`config.mk`:
```
export PLATFORM = asap7
export DESIGN_NAME = est_sync_dualrail_fifo
export DESIGN_NICKNAME = d
export VERILOG_FILES = /design/src/rtl/est_pkg.sv /design/src/rtl/est_sync_fifo.sv /design/src/rtl/est_sync_dualrail_fifo.sv
export SDC_FILE = /design/constraint.sdc
export NUM_CORES = 1
export LEC_CHECK = 0
export BUFFER_PORTS_ARGS = -buffer_cell BUFx4_ASAP7_75t_R
export CORE_ASPECT_RATIO = 0.7
export CORE_MARGIN = 1
export CORE_UTILIZATION = 53
export CORNER = BC
export CTS_CLUSTER_SIZE = 8
export DETAILED_ROUTE_END_ITERATION = 7
export GPL_ROUTABILITY_DRIVEN = 0
export PLACE_DENSITY = 0.73
export SETUP_SLACK_MARGIN = 5.0
export SYNTH_ARGS = -nofsm -noshare
export SYNTH_HDL_FRONTEND = slang
export SYNTH_SLANG_ARGS = --single-unit
```
`constraint.sdc`:
```
# times in ps, capacitances in fF
create_clock -name clk -period 210 [get_ports clk]
set_clock_uncertainty 10 [all_clocks]
set_input_delay 10.5 -clock clk [delete_from_list [all_inputs] [get_ports clk]]
set_output_delay 10.5 -clock clk [all_outputs]
set_load 2 [all_outputs]
```
`src/rtl/est_pkg.sv`:
```
// Shared types and helpers for the dual-rail receiver: FSM state, sync-depth floor, rail decoder.
// Combinational only; no latency or backpressure of its own.
package est_pkg;

  typedef enum logic {
    EST_IDLE = 1'b0,
    EST_ACKD = 1'b1
  } est_state_t;

  localparam int EST_SYNC_STAGES_MIN = 2;
  localparam int EST_MAX_WIDTH       = 64;

  // Bit i is the true rail of pair i; an illegal both-high pair decodes to 0.
  function automatic logic [EST_MAX_WIDTH-1:0] est_dr_decode(
    input logic [2*EST_MAX_WIDTH-1:0] rails
  );
    logic [EST_MAX_WIDTH-1:0] v;
    for (int i = 0; i < EST_MAX_WIDTH; i++) begin
      v[i] = rails[2*i+1] & ~rails[2*i];
    end
    return v;
  endfunction

endpackage

```
`src/rtl/est_sync_fifo.sv`:
```
// Register FIFO, WIDTH x DEPTH; push/level visible one edge later, head is combinational.
// Push ignored when full, pop ignored when empty; caller gates push with full.
module est_sync_fifo #(
  parameter int WIDTH = 4,
  parameter int DEPTH = 4
) (
  input  logic                     clk,
  input  logic                     rst_n,
  input  logic                     push,
  input  logic [WIDTH-1:0]         push_data,
  input  logic                     pop,
  output logic [WIDTH-1:0]         pop_data,
  output logic [$clog2(DEPTH):0]   level,
  output logic                     full,
  output logic                     empty
);

  localparam int AW = $clog2(DEPTH);
  localparam int LW = AW + 1;

  logic [WIDTH-1:0] mem [DEPTH];
  logic [AW-1:0]    wr_ptr;
  logic [AW-1:0]    rd_ptr;
  logic             do_push;
  logic             do_pop;

  assign full     = (level == LW'(DEPTH));
  assign empty    = (level == '0);
  assign do_push  = push & ~full;
  assign do_pop   = pop & ~empty;
  assign pop_data = mem[rd_ptr];

  always_ff @(posedge clk or negedge rst_n) begin
    if (!rst_n) begin
      wr_ptr <= '0;
      rd_ptr <= '0;
      level  <= '0;
      for (int i = 0; i < DEPTH; i++) begin
        mem[i] <= '0;
      end
    end else begin
      if (do_push) begin
        mem[wr_ptr] <= push_data;
        wr_ptr      <= wr_ptr + AW'(1);
      end
      if (do_pop) begin
        rd_ptr <= rd_ptr + AW'(1);
      end
      if (do_push != do_pop) begin
        level <= do_push ? level + LW'(1) : level - LW'(1);
      end
    end
  end

endmodule

```
`src/rtl/est_sync_dualrail_fifo.sv`:
```
// Dual-rail 4-phase receiver: push + ack rise one edge after a synchronised complete codeword; ack withheld while full.
// Optional sticky illegal-codeword flag built only when EST_SYNC_DUALRAIL_ERR_EN is defined.
module est_sync_dualrail_fifo
  import est_pkg::*;
#(
  parameter int WIDTH       = 4,
  parameter int DEPTH       = 4,
  parameter int SYNC_STAGES = 2
) (
  input  logic                   clk,
  input  logic                   rst_n,
  input  logic [2*WIDTH-1:0]     data_in,
  output logic                   ack,
  output logic [WIDTH-1:0]       out_data,
  output logic                   out_valid,
  input  logic                   out_ready,
  output logic [$clog2(DEPTH):0] level,
  output logic                   err
);

  localparam int NSTG = (SYNC_STAGES < EST_SYNC_STAGES_MIN) ? EST_SYNC_STAGES_MIN : SYNC_STAGES;

  logic [2*WIDTH-1:0] sync_q [NSTG];
  logic [2*WIDTH-1:0] srail;
  logic [WIDTH-1:0]   rail_t;
  logic [WIDTH-1:0]   rail_f;
  logic [WIDTH-1:0]   dec_val;
  logic               complete;
  logic               spacer;
  logic               push;
  logic               fifo_full;
  logic               fifo_empty;
  est_state_t         state_q;
  est_state_t         state_d;

  // Every rail gets its own flop chain; rail monotonicity makes per-rail skew harmless.
  always_ff @(posedge clk or negedge rst_n) begin
    if (!rst_n) begin
      for (int i = 0; i < NSTG; i++) begin
        sync_q[i] <= '0;
      end
    end else begin
      sync_q[0] <= data_in;
      for (int i = 1; i < NSTG; i++) begin
        sync_q[i] <= sync_q[i-1];
      end
    end
  end

  assign srail = sync_q[NSTG-1];

  always_comb begin
    rail_t = '0;
    rail_f = '0;
    for (int i = 0; i < WIDTH; i++) begin
      rail_t[i] = srail[2*i+1];
      rail_f[i] = srail[2*i];
    end
  end

  // A both-high pair fails the XOR, so an illegal word is never complete.
  assign complete = &(rail_t ^ rail_f);
  assign spacer   = ~|srail;
  assign dec_val  = WIDTH'(est_dr_decode((2*EST_MAX_WIDTH)'(srail)));

  always_ff @(posedge clk or negedge rst_n) begin
    if (!rst_n) begin
      state_q <= EST_IDLE;
    end else begin
      state_q <= state_d;
    end
  end

  always_comb begin
    state_d = state_q;
    case (state_q)
      EST_IDLE: if (complete && !fifo_full) state_d = EST_ACKD;
      EST_ACKD: if (spacer)                 state_d = EST_IDLE;
      default:                              state_d = EST_IDLE;
    endcase
  end

  always_comb begin
    ack  = 1'b0;
    push = 1'b0;
    case (state_q)
      EST_IDLE: push = complete & ~fifo_full;
      EST_ACKD: ack  = 1'b1;
      default:  ack  = 1'b0;
    endcase
  end

  est_sync_fifo #(
    .WIDTH (WIDTH),
    .DEPTH (DEPTH)
  ) u_fifo (
    .clk       (clk),
    .rst_n     (rst_n),
    .push      (push),
    .push_data (dec_val),
    .pop       (out_valid & out_ready),
    .pop_data  (out_data),
    .level     (level),
    .full      (fifo_full),
    .empty     (fifo_empty)
  );

  assign out_valid = ~fifo_empty;

`ifdef EST_SYNC_DUALRAIL_ERR_EN
  logic bad_pair;
  assign bad_pair = |(rail_t & rail_f);

  always_ff @(posedge clk or negedge rst_n) begin
    if (!rst_n) begin
      err <= 1'b0;
    end else if (bad_pair) begin
      err <= 1'b1;
    end
  end
`else
  assign err = 1'b0;
`endif

endmodule

```
==> metrics.md, run 1 <==
| Metric | Value |
|---|---|
| PortBufs | 19 |
| Ys async rst share | 100% |
| M3 WL | 248 um |
| Worst Tran Pin Value | 128 ps |
| Setup WS post-layout | 9.17 ps |
| CP Class | flip-flop to flip-flop |
| Setup-failing EPs final | 0 |
| Worst setup EP type | flip-flop |
| Largest net degree at the start of global routing | 41 |
| I/O Pins | 21 |
| Nets | 284 |
| TritonCTS clock tree | done |
| Worst skew pair latency | 38 ps |
| Sequential area share after synthesis | 56.4% |
| Core area | 48.1 sq um |
| Ys flop type | DFFASRHQNx1 |
| Critical Path Fanout Max | 14 |
| WL/cell | 1.54 um |
| DRC violations left | 0 |
| Hold Path Origin | out_ready |
| Min Tclk post-route | 201 ps |
| FMAX | 4980 MHz |
| CTS sink cnt | 40 |
| Htree depth | 2 |
| Final wirelength | 487 um |
| Crit start category | flip-flop |
| Setup_tns | 0 ps |
| Critical Path Source | srail[1] |
| Total track usage | 7.89% |
| Syn Inst Count | 169 |
| Peak VDD IR | 8990 uV |
| Leakage | 16.1 nW |
| # rows | 21 |
| Fin. Hold Viols | 0 |
| HPWL Detailed | 325 um |
| Synthesized area per cell | 0.159 sq um |
| M2 wire length | 184 um |
| First-pass GRT wire length | 820 um |
| Critical path arrival | 225 ps |
| Power, Total | 1.04 mW |
| Reg2reg start | srail[1] |
| Inst Count DP | 271 |
| Max-Cap Viols | 0 |
| Diode count | 0 |
| Vias in the first global route | 1764 |
| First-pass iteration count of the detailed router | 2 |
| Area Overhead vs Synth | 31.7% |
| Initial Util | 55.9% |
| Status | complete, no violations |
| Netlist cell types | 24 |
| Vias | 1897 |
| Period utilization | 95.6% |
| Area of the mapped netlist | 26.9 sq um |
| Worst-case clock buffer depth | 2 |
| Die width | 10.5 um |
| Setup WS pre-CTS | 12.1 ps |
| Layout cell share with drive strength beyond 1 | 33.9% |
| Flops & latches, synth | 40 |
| Max Slew Vio Count | 0 |
| CTS buffer count | 5 |
| Root Buffer | BUFx2 |
| Non-filler cells, final | 316 |
| Clock slew seen by the registers of the worst setup and hold paths | 25 ps |
| Yosys warns | 1 |
| Total congestion overflow | 0 |
| M4 WL | 42 um |
| Worst EP required | 234 ps |
| Worst hold path type | input pin to flip-flop |
| Unrepaired setup endpoints after global routing | yes |
| Power per cell area | 29500 nW/um^2 |
| Routed Antenna Nets | 0 |
| Die Footprint | 83.6 sq um |
| Normalized max-slew margin | 59.9% |
| Die Ht | 7.96 um |
| Initial DRC count | 20 |
| Drt via density | 6.00 |
==> cells by family (layout without fill, tap and decap cells) <==
family	count (synthesis)	in the layout	synth area share, %
other	2	41	0.326
AO/OA/AOI/OAI	36	36	14.4
XOR/XNOR	9	9	5.37
flip-flops	40	40	56.4
AND/OR/NAND/NOR	47	47	16.7
buffers and inverters	35	101	6.78
==> cell usage after synthesis (all sizes together) (2+ instances only) <==
library cell | instances | area, sq um
AOI21 | 14 | 1.63
AO32 | 2 | 0.233
OR3 | 5 | 0.437
AND2 | 4 | 0.408
AND3 | 5 | 0.437
AO21 | 14 | 1.25
AND4 | 11 | 1.12
BUF | 7 | 0.598
XNOR2 | 6 | 0.962
NOR2 | 6 | 0.525
INV | 28 | 1.22
AND5 | 5 | 0.583
XOR2 | 3 | 0.481
DFFASRHQN | 40 | 15.2
OA211 | 4 | 0.467
NAND2 | 11 | 0.962
==> routing by layer <==
| metal | GRT usage [%] | share of wire (%) | vias up |
|---|---|---|---|
| M6 | 0 | 0 | 0 |
| M2 | 16.6 | 38 | 1052 |
| M5 | 2.16 | 2.3 | 0 |
| M4 | 2.89 | 8.6 | 15 |
| M1 | - | - | 728 |
| M7 | 0 | 0 | - |
| M3 | 16.9 | 51 | 102 |
==> layout by cell type (no fill, tap or decap), drive strengths merged <==
cell / instances
DFFASRHQN: 40
AO21: 14
AND3: 5
OAI21: 1
AOI21: 14
NOR2: 6
AOI211: 1
AND4: 11
NAND2: 11
XNOR2: 6
INV: 28
OR3: 5
AO32: 2
AND2: 4
AND5: 5
XOR2: 3
BUF: 73
OA211: 4
TIELO: 1
TIEHI: 40
==> area by class of cell <==
cell class	instances	area, sq um
flip-flops and latches	40	15.2
fillers	238	12.7
multi-input cells	92	9.81
repair buffers	65	5.48
tie cells	41	1.79
inverters	28	1.22
well taps	42	1.22
clock buffers	8	0.685
==> per-stage QoR <==
stage	util, %	hold slack [ps]	cell area (sq um)
after floorplan	-	-16.4	28.6
after global placement	66.4	6.76	31.9
after detailed placement	66.4	6.78	31.9
after CTS	73.3	1.50	35.3
after global routing	73.6	1.10	35.4
final	73.6	2.24	35.4
==> worst max-delay path, cell delays in order, from the launching register on <==
cell and delay [ps]:
DFFASRHQNx1 50, XOR2x2 27, AND4x1 27, AND2x4 24
BUFx3 22, AND4x1 26, AOI21x1 8
==> registers in the layout (all words and copies together), names as in the netlist <==
| name | cells |
|---|---|
| u_fifo.mem | 16 |
| sync_q | 8 |
| u_fifo.level | 3 |
| state_q | 1 |
| srail | 8 |
| u_fifo.rd_ptr | 2 |
| u_fifo.wr_ptr | 2 |
==> where the power goes <==
group	leakage [nW]	internal, mW	switching (mW)	total [mW]
Sequential	4.53	0.353	0.0617	0.415
Combinational	11.1	0.256	0.220	0.475
Clock	0.457	0.0655	0.0881	0.154
Total	16.1	0.674	0.369	1.04
==> worst paths after layout <==
kind	to	slack (ps)	cells past startpoint
worst max-delay path	u_fifo.mem[10]	9	6
worst min-delay path	u_fifo.level[2]	2	4
worst max register to register	u_fifo.mem[10]	9	6
worst min register to register	srail[1]	22	1
max in group asynchronous	u_fifo.mem[2]	152	3
min in group asynchronous	sync_q[15]	10	3
==> what timing repair did <==
item,CTS,global route
hold endpoints to repair,51,0
gates resized for setup,0,2
hold buffers,35,0
setup buffers,1,1
setup endpoints to repair,4,12
Note: power is estimated with default switching activity, not from simulation.
==> run 2, diff against run 1 <==
--- a/config.mk
+++ b/config.mk
@@ -6,6 +6,7 @@
 export NUM_CORES = 1
 export LEC_CHECK = 0
 export BUFFER_PORTS_ARGS = -buffer_cell BUFx4_ASAP7_75t_R
+export CAP_MARGIN = 20
 export CORE_ASPECT_RATIO = 0.7
 export CORE_MARGIN = 1
 export CORE_UTILIZATION = 53
@@ -13,6 +14,7 @@
 export CTS_CLUSTER_SIZE = 8
 export DETAILED_ROUTE_END_ITERATION = 7
 export GPL_ROUTABILITY_DRIVEN = 0
+export MAX_ROUTING_LAYER = M5
 export PLACE_DENSITY = 0.73
 export SETUP_SLACK_MARGIN = 5.0
 export SYNTH_ARGS = -nofsm -noshare
==> run 2 against run 1 <==
  * Via count rose by 0.74%
  * Worst setup slack barely moved
  * Core utilization fell by 0.79 points
  * Flip-flop and latch count did not move
  * Clock-buffer cell count fell by 3
  * Clock power fell by 26%
  * Die area did not move
  * Combinational power rose by 1%
  * Non-clock buffer count fell by 1
==> metrics.md, run 2 (same netlist as run 1, synthesis figures left out) <==
| Metric | Value |
|---|---|
| Status | complete, no violations (unchanged) |
| Peak VDD IR | 8720 uV (was 8990 uV) |
| Max-Cap Viols | 0 (unchanged) |
| CP Class | flip-flop to flip-flop (unchanged) |
| Min Tclk post-route | 201 ps (about the same) |
| Area Overhead vs Synth | 30.3% (was 31.7%) |
| Root Buffer | BUFx2 (unchanged) |
| I/O Pins | 21 (unchanged) |
| Layout cell share with drive strength beyond 1 | 33.0% (was 33.9%) |
| Diode count | 0 (unchanged) |
| Comb power frac | 47.7% (was 45.6%) |
| Worst Tran Pin Value | 133 ps (was 128 ps) |
| WL/cell | 1.56 um (was 1.54 um) |
| Slowest-stage cell, CP | DFFASRHQNx1 (unchanged) |
| Critical path arrival | 224 ps (was 225 ps) |
| Worst setup EP type | flip-flop (unchanged) |
| Most frequent cells in the layout | BUFx2, DFFASRHQNx1, TIEHIx1 (unchanged) |
| Htree depth | 2 (unchanged) |
| Vias in the first global route | 1744 (was 1764) |
| Largest Register | u_fifo.mem (unchanged) |
| Vias | 1911 (was 1897) |
| Setup WS pre-CTS | 13.1 ps (was 12.1 ps) |
| Largest register FFs | 16 (unchanged) |
| Initial DRC count | 34 (was 20) |
| Drt via density | 6.13 (was 6.00) |
| DRC violations left | 0 (unchanged) |
| Period utilization | 95.7% (was 95.6%) |
| Critical Path Fanout Max | 14 (unchanged) |
| Worst hold path type | input pin to flip-flop (unchanged) |
| Crit start category | flip-flop (unchanged) |
| Fillcell total | 232 (was 238) |
| Normalized max-slew margin | 58.5% (was 59.9%) |
| CTS sink cnt | 40 (unchanged) |
| Largest net degree at the start of global routing | 41 (unchanged) |
| Worst EP required | 233 ps (was 234 ps) |
| Core area | 48.1 sq um (unchanged) |
| Net load switching power | 365 uW (was 369 uW) |
| Leakage | 15.8 nW (was 16.1 nW) |
| Fin. Hold Viols | 0 (unchanged) |
| Sequential share of power | 41.0% (was 39.7%) |
| Setup WS post-layout | 9.13 ps (was 9.17 ps) |
| Die Footprint | 83.6 sq um (unchanged) |
| Most frequent CP cell | AND4x1 (unchanged) |
| Setup-failing EPs final | 0 (unchanged) |
| Die Ht | 7.96 um (unchanged) |
| Unrepaired setup endpoints after global routing | no (was yes) |
| Top Family by Delay on Critical Path | simple AND/OR/NAND/NOR gates (unchanged) |
| Worst-case clock buffer depth | 2 (unchanged) |
| Power per cell area | 28800 nW/um^2 (was 29500 nW/um^2) |
| CTS buffer count | 5 (unchanged) |
| First-pass iteration count of the detailed router | 4 (was 2) |
| Clock slew seen by the registers of the worst setup and hold paths | 23 ps (was 25 ps) |
| Initial Util | 55.9% (unchanged) |
| # rows | 21 (unchanged) |
| Routed Antenna Nets | 0 (unchanged) |
| HPWL Detailed | 342 um (was 325 um) |
| CP peak stage delay | 50 ps (about the same) |
| CP bufs+invs | 1 (unchanged) |
| TritonCTS clock tree | done (unchanged) |
| Power Internal | 643 uW (was 674 uW) |
| Final wirelength | 488 um (was 487 um) |
| Total congestion overflow | 0 (unchanged) |
| Worst skew pair latency | 38 ps (about the same) |
| Total track usage | 9.88% (was 7.89%) |
| FMAX | 4980 MHz (about the same) |
| Clock network fraction of design power | 11.3% (was 14.7%) |
| Setup_tns | 0 ps (unchanged) |
| First-pass GRT wire length | 782 um (was 820 um) |
| Max Slew Vio Count | 0 (unchanged) |
| Nets | 283 (was 284) |
| PortBufs | 19 (unchanged) |
| Worst path cell trace | XOR2x2 > AND4x1 > AND2x4 > BUFx3 > AND4x1 > AOI21x1 (unchanged) |
| Net Sw Frac | 36.2% (was 35.4%) |
| Die width | 10.5 um (unchanged) |
run 2: cell types whose count changed in the layout (fill, tap and decap cells not counted), sizes merged:
cell  previous run  this run
BUF             73        69
run 2: power groups by stage:
stage,Combinational [mW],Sequential [mW],Clock [mW]
after CTS,0.476,0.413,0.114
after floorplan,0.328,0.421,0
after global placement,0.442,0.425,0
after global routing,0.499,0.419,0.123
after detailed placement,0.451,0.427,0
final,0.481,0.413,0.114
run 2: tightest hold or removal path: cells and delay by family:
| family | cells | cell delay (ps) |
|---|---|---|
| AO/OA/AOI/OAI | 2 | 26 |
| buffers and inverters | 2 | 30 |
run 2: layout make-up:
type / count / area [sq um] / share of cell area [%]
sequential: 40 / 15.2 / 43.3
multi-input combinational: 92 / 9.81 / 28.0
timing repair buffer: 64 / 5.42 / 15.5
tie: 41 / 1.79 / 5.12
inverter: 28 / 1.22 / 3.50
tap: 42 / 1.22 / 3.50
clock buffer: 5 / 0.365 / 1.04
run 2: final timing paths:
| check | from | to | slack, ps | cells past startpoint |
|---|---|---|---|---|
| max in group asynchronous | rst_n | sync_q[12] | 149 | 3 |
| min reg2reg | sync_q[13] | srail[5] | 20 | 1 |
| max reg2reg | srail[3] | u_fifo.mem[10] | 9 | 6 |
| max | srail[3] | u_fifo.mem[10] | 9 | 6 |
| min in group asynchronous | rst_n | sync_q[14] | 11 | 3 |
| min | out_ready | u_fifo.level[2] | 5 | 4 |
run 2: what timing repair did:
| action | CTS | global route |
|---|---|---|
| endpoints found under the setup margin | 4 | 5 |
| pin swaps | 0 | 1 |
| endpoints found under the hold margin | 50 | 2 |
| hold buffers | 33 | 2 |
| setup buffers | 1 | 0 |
| resized for setup | 0 | 4 |
run 2: routing by layer:
| layer | GRT usage, % | wire length (um) |
|---|---|---|
| M2 | 15.9 | 171 |
| M4 | 2.65 | 51 |
| M7 | - | 0 |
| M5 | 2.32 | 12 |
| M3 | 16.1 | 252 |
| M6 | - | 0 |
run 2: metrics by stage:
step | utilization, % | cells | hold WS, ps | power (mW) | cell area (sq um)
2_1_floorplan | - | 208 | -16.4 | 0.748 | 28.6
3_3_place_gp | 66.4 | 271 | 6.76 | 0.867 | 31.9
3_5_place_dp | 66.4 | 271 | 6.79 | 0.877 | 31.9
4_1_cts | 72.4 | 310 | 0.357 | 1.00 | 34.8
5_1_grt | 72.8 | 312 | 2.66 | 1.04 | 35.0
6_report | 72.8 | 312 | 4.90 | 1.01 | 35.0
==> run 3, diff against run 2 <==
==> constraint.sdc (replaced) <==
# times in ps, capacitances in fF
create_clock -name clk -period 178 [get_ports clk]
set_clock_uncertainty 10 [all_clocks]
set_input_delay 8.9 -clock clk [delete_from_list [all_inputs] [get_ports clk]]
set_output_delay 8.9 -clock clk [all_outputs]
set_load 2 [all_outputs]
==> run 3 against run 2 <==
  * The flow now finishes with violations (setup timing)
  * Largest power group unchanged
  * Clock power grew 61%
  * Final cell count rose by 6.4%
  * Worst hold slack worse by 3.1 ps
  * Critical endpoint is now u_fifo.mem[5]
  * Core utilization rose by 5.8 points
  * Wire length rose by 4.7%
  * Critical path depth stayed put
==> metrics.md, run 3 (same netlist as run 1, synthesis figures left out) <==
| Metric | Value |
|---|---|
| Net load switching power | 452 uW (was 365 uW) |
| Nets | 300 (was 283) |
| FMAX | 5140 MHz (was 4980 MHz) |
| Worst hold path type | input pin to flip-flop (unchanged) |
| Clock slew seen by the registers of the worst setup and hold paths | 25 ps (was 23 ps) |
| TritonCTS clock tree | done (unchanged) |
| Routed Antenna Nets | 0 (unchanged) |
| Total congestion overflow | 0 (unchanged) |
| Initial DRC count | 39 (was 34) |
| Clock network fraction of design power | 14.4% (was 11.3%) |
| Critical path arrival | 219 ps (was 224 ps) |
| Crit start category | flip-flop (unchanged) |
| Unrepaired setup endpoints after global routing | yes (was no) |
| Largest net degree at the start of global routing | 41 (unchanged) |
| # rows | 21 (unchanged) |
| Drt via density | 5.91 (was 6.13) |
| First-pass GRT wire length | 843 um (was 782 um) |
| Diode count | 0 (unchanged) |
| Setup WS pre-CTS | -10.8 ps (was 13.1 ps) |
| Min Tclk post-route | 195 ps (was 201 ps) |
| Status | finished with violations (was complete, no violations) |
| Fin. Hold Viols | 0 (unchanged) |
| Area after DPL | 33.4 sq um (was 31.9 sq um) |
| CP bufs+invs | 1 (unchanged) |
| Worst skew pair latency | 39 ps (was 38 ps) |
| Vias | 1962 (was 1911) |
| Failing checks | setup timing |
| PortBufs | 19 (unchanged) |
| Max Slew Vio Count | 0 (unchanged) |
| Largest Register | u_fifo.mem (unchanged) |
| Net Sw Frac | 35.6% (was 36.2%) |
| Largest register FFs | 16 (unchanged) |
| CP peak stage delay | 49 ps (was 50 ps) |
| Critical Path Fanout Max | 7 (was 14) |
| Comb power frac | 47.0% (was 47.7%) |
| DRC violations left | 0 (unchanged) |
| Post-route cell area | 37.8 sq um (was 35.0 sq um) |
| Top Family by Delay on Critical Path | simple AND/OR/NAND/NOR gates (unchanged) |
| Slowest-stage cell, CP | DFFASRHQNx1 (unchanged) |
| I/O Pins | 21 (unchanged) |
| Commonest non-fill, non-tap cell in the layout | BUFx2 |
| Setup-failing EPs final | 25 (was 0) |
| Htree depth | 2 (unchanged) |
| Peak VDD IR | 11900 uV (was 8720 uV) |
| Final wirelength | 511 um (was 488 um) |
| Sequential share of power | 38.7% (was 41.0%) |
| Vias in the first global route | 1845 (was 1744) |
| Power Internal | 818 uW (was 643 uW) |
| HPWL Detailed | 336 um (was 342 um) |
| Die Footprint | 83.6 sq um (unchanged) |
| Period utilization | 109% (was 95.7%) |
| Layout cell share with drive strength beyond 1 | 40.3% (was 33.0%) |
| Initial Util | 55.9% (unchanged) |
| Core area | 48.1 sq um (unchanged) |
| Leakage | 18.2 nW (was 15.8 nW) |
| CTS sink cnt | 40 (unchanged) |
| Power per cell area | 33600 nW/um^2 (was 28800 nW/um^2) |
| Root Buffer | BUFx2 (unchanged) |
| CTS buffer count | 5 (unchanged) |
| First-pass iteration count of the detailed router | 4 (unchanged) |
| Worst setup EP type | flip-flop (unchanged) |
| Die width | 10.5 um (unchanged) |
| Most frequent cells in the layout | BUFx2, DFFASRHQNx1, TIEHIx1 (unchanged) |
| Worst Tran Pin Value | 130 ps (was 133 ps) |
| WL/cell | 1.54 um (was 1.56 um) |
| Total track usage | 10.6% (was 9.88%) |
| Die Ht | 7.96 um (unchanged) |
| Max-Cap Viols | 0 (unchanged) |
| Area Overhead vs Synth | 40.6% (was 30.3%) |
| Setup WS post-layout | -16.6 ps (was 9.13 ps) |
| Worst-case clock buffer depth | 2 (unchanged) |
| CP Class | flip-flop to flip-flop (unchanged) |
| Worst EP required | 202 ps (was 233 ps) |
| Normalized max-slew margin | 59.5% (was 58.5%) |
| Worst path cell trace | XOR2x2 > AND4x2 > AND2x4 > BUFx6f > AND4x1 > AOI21x1 (was XOR2x2 > AND4x1 > AND2x4 > BUFx3 > AND4x1 > AOI21x1) |
[run 3: cell types whose count changed in the layout (fill, tap and decap cells not counted), sizes merged]
| cell | previous run | this run |
|---|---|---|
| AND2 | 4 | 5 |
| BUF | 69 | 88 |
[run 3: layer usage]
layer / part of all wire [%] / routed length, um / track usage [%] / up-vias
M7: 0 / 0 / - / -
M6: 0 / 0 / - / 0
M5: 2.2 / 11 / 2.38 / 0
M4: 9.8 / 50 / 2.84 / 16
M3: 53 / 269 / 17.3 / 109
M2: 35 / 180 / 17.2 / 1076
M1: - / - / - / 761
[run 3: tightest hold or removal path, delay by kind of cell]
kind	cells	cell delay, ps
buffers and inverters	2	28
AO/OA/AOI/OAI	2	27
[run 3: timing repair]
action | in CTS | in global routing
gates cloned | 0 | 1
gates resized for setup | 4 | 9
hold buffers | 36 | 0
pin swaps | 0 | 7
setup buffers | 4 | 0
hold endpoints to repair | 52 | 0
endpoints found under the setup margin | 26 | 26
[run 3: final cells by class]
| class | count | area [sq um] |
|---|---|---|
| Sequential cell | 40 | 15.2 |
| Fill cell | 196 | 10.3 |
| Tie cell | 41 | 1.79 |
| Timing Repair Buffer | 80 | 6.95 |
| Tap cell | 42 | 1.22 |
| Inverter | 28 | 1.22 |
| Multi-Input combinational cell | 93 | 10.7 |
| Clock buffer | 8 | 0.685 |
[run 3: path summary, 6_finish.rpt]
| kind | cells past startpoint | end | startpoint | slack (ps) |
|---|---|---|---|---|
| worst min-delay path | 4 | u_fifo.level[2] | out_ready | 2 |
| min in group asynchronous | 3 | sync_q[15] | rst_n | 4 |
| worst min register to register | 1 | srail[6] | sync_q[14] | 20 |
| max in group asynchronous | 3 | u_fifo.mem[5] | rst_n | 122 |
| worst max register to register | 6 | u_fifo.mem[5] | srail[5] | -17 |
| worst max-delay path | 6 | u_fifo.mem[5] | srail[5] | -17 |
[run 3: through the flow]
stage	std cells	setup TNS, ps	total power [mW]	hold slack, ps	utilization, %
after global routing	332	-434	1.31	0.222	78.6
after floorplan	208	-237	0.887	-18.0	-
after CTS	331	-267	1.26	0.781	77.3
after detailed placement	283	-138	1.05	5.19	69.4
final	332	-324	1.27	1.77	78.6
after global placement	283	-113	1.04	5.20	69.4
[run 3: power groups by stage]
stage / Sequential (mW) / Combinational, mW / Clock (mW)
after global routing: 0.496 / 0.623 / 0.191
after global placement: 0.503 / 0.535 / 0
final: 0.491 / 0.596 / 0.183
after CTS: 0.491 / 0.586 / 0.182
after detailed placement: 0.504 / 0.542 / 0
after floorplan: 0.496 / 0.390 / 0
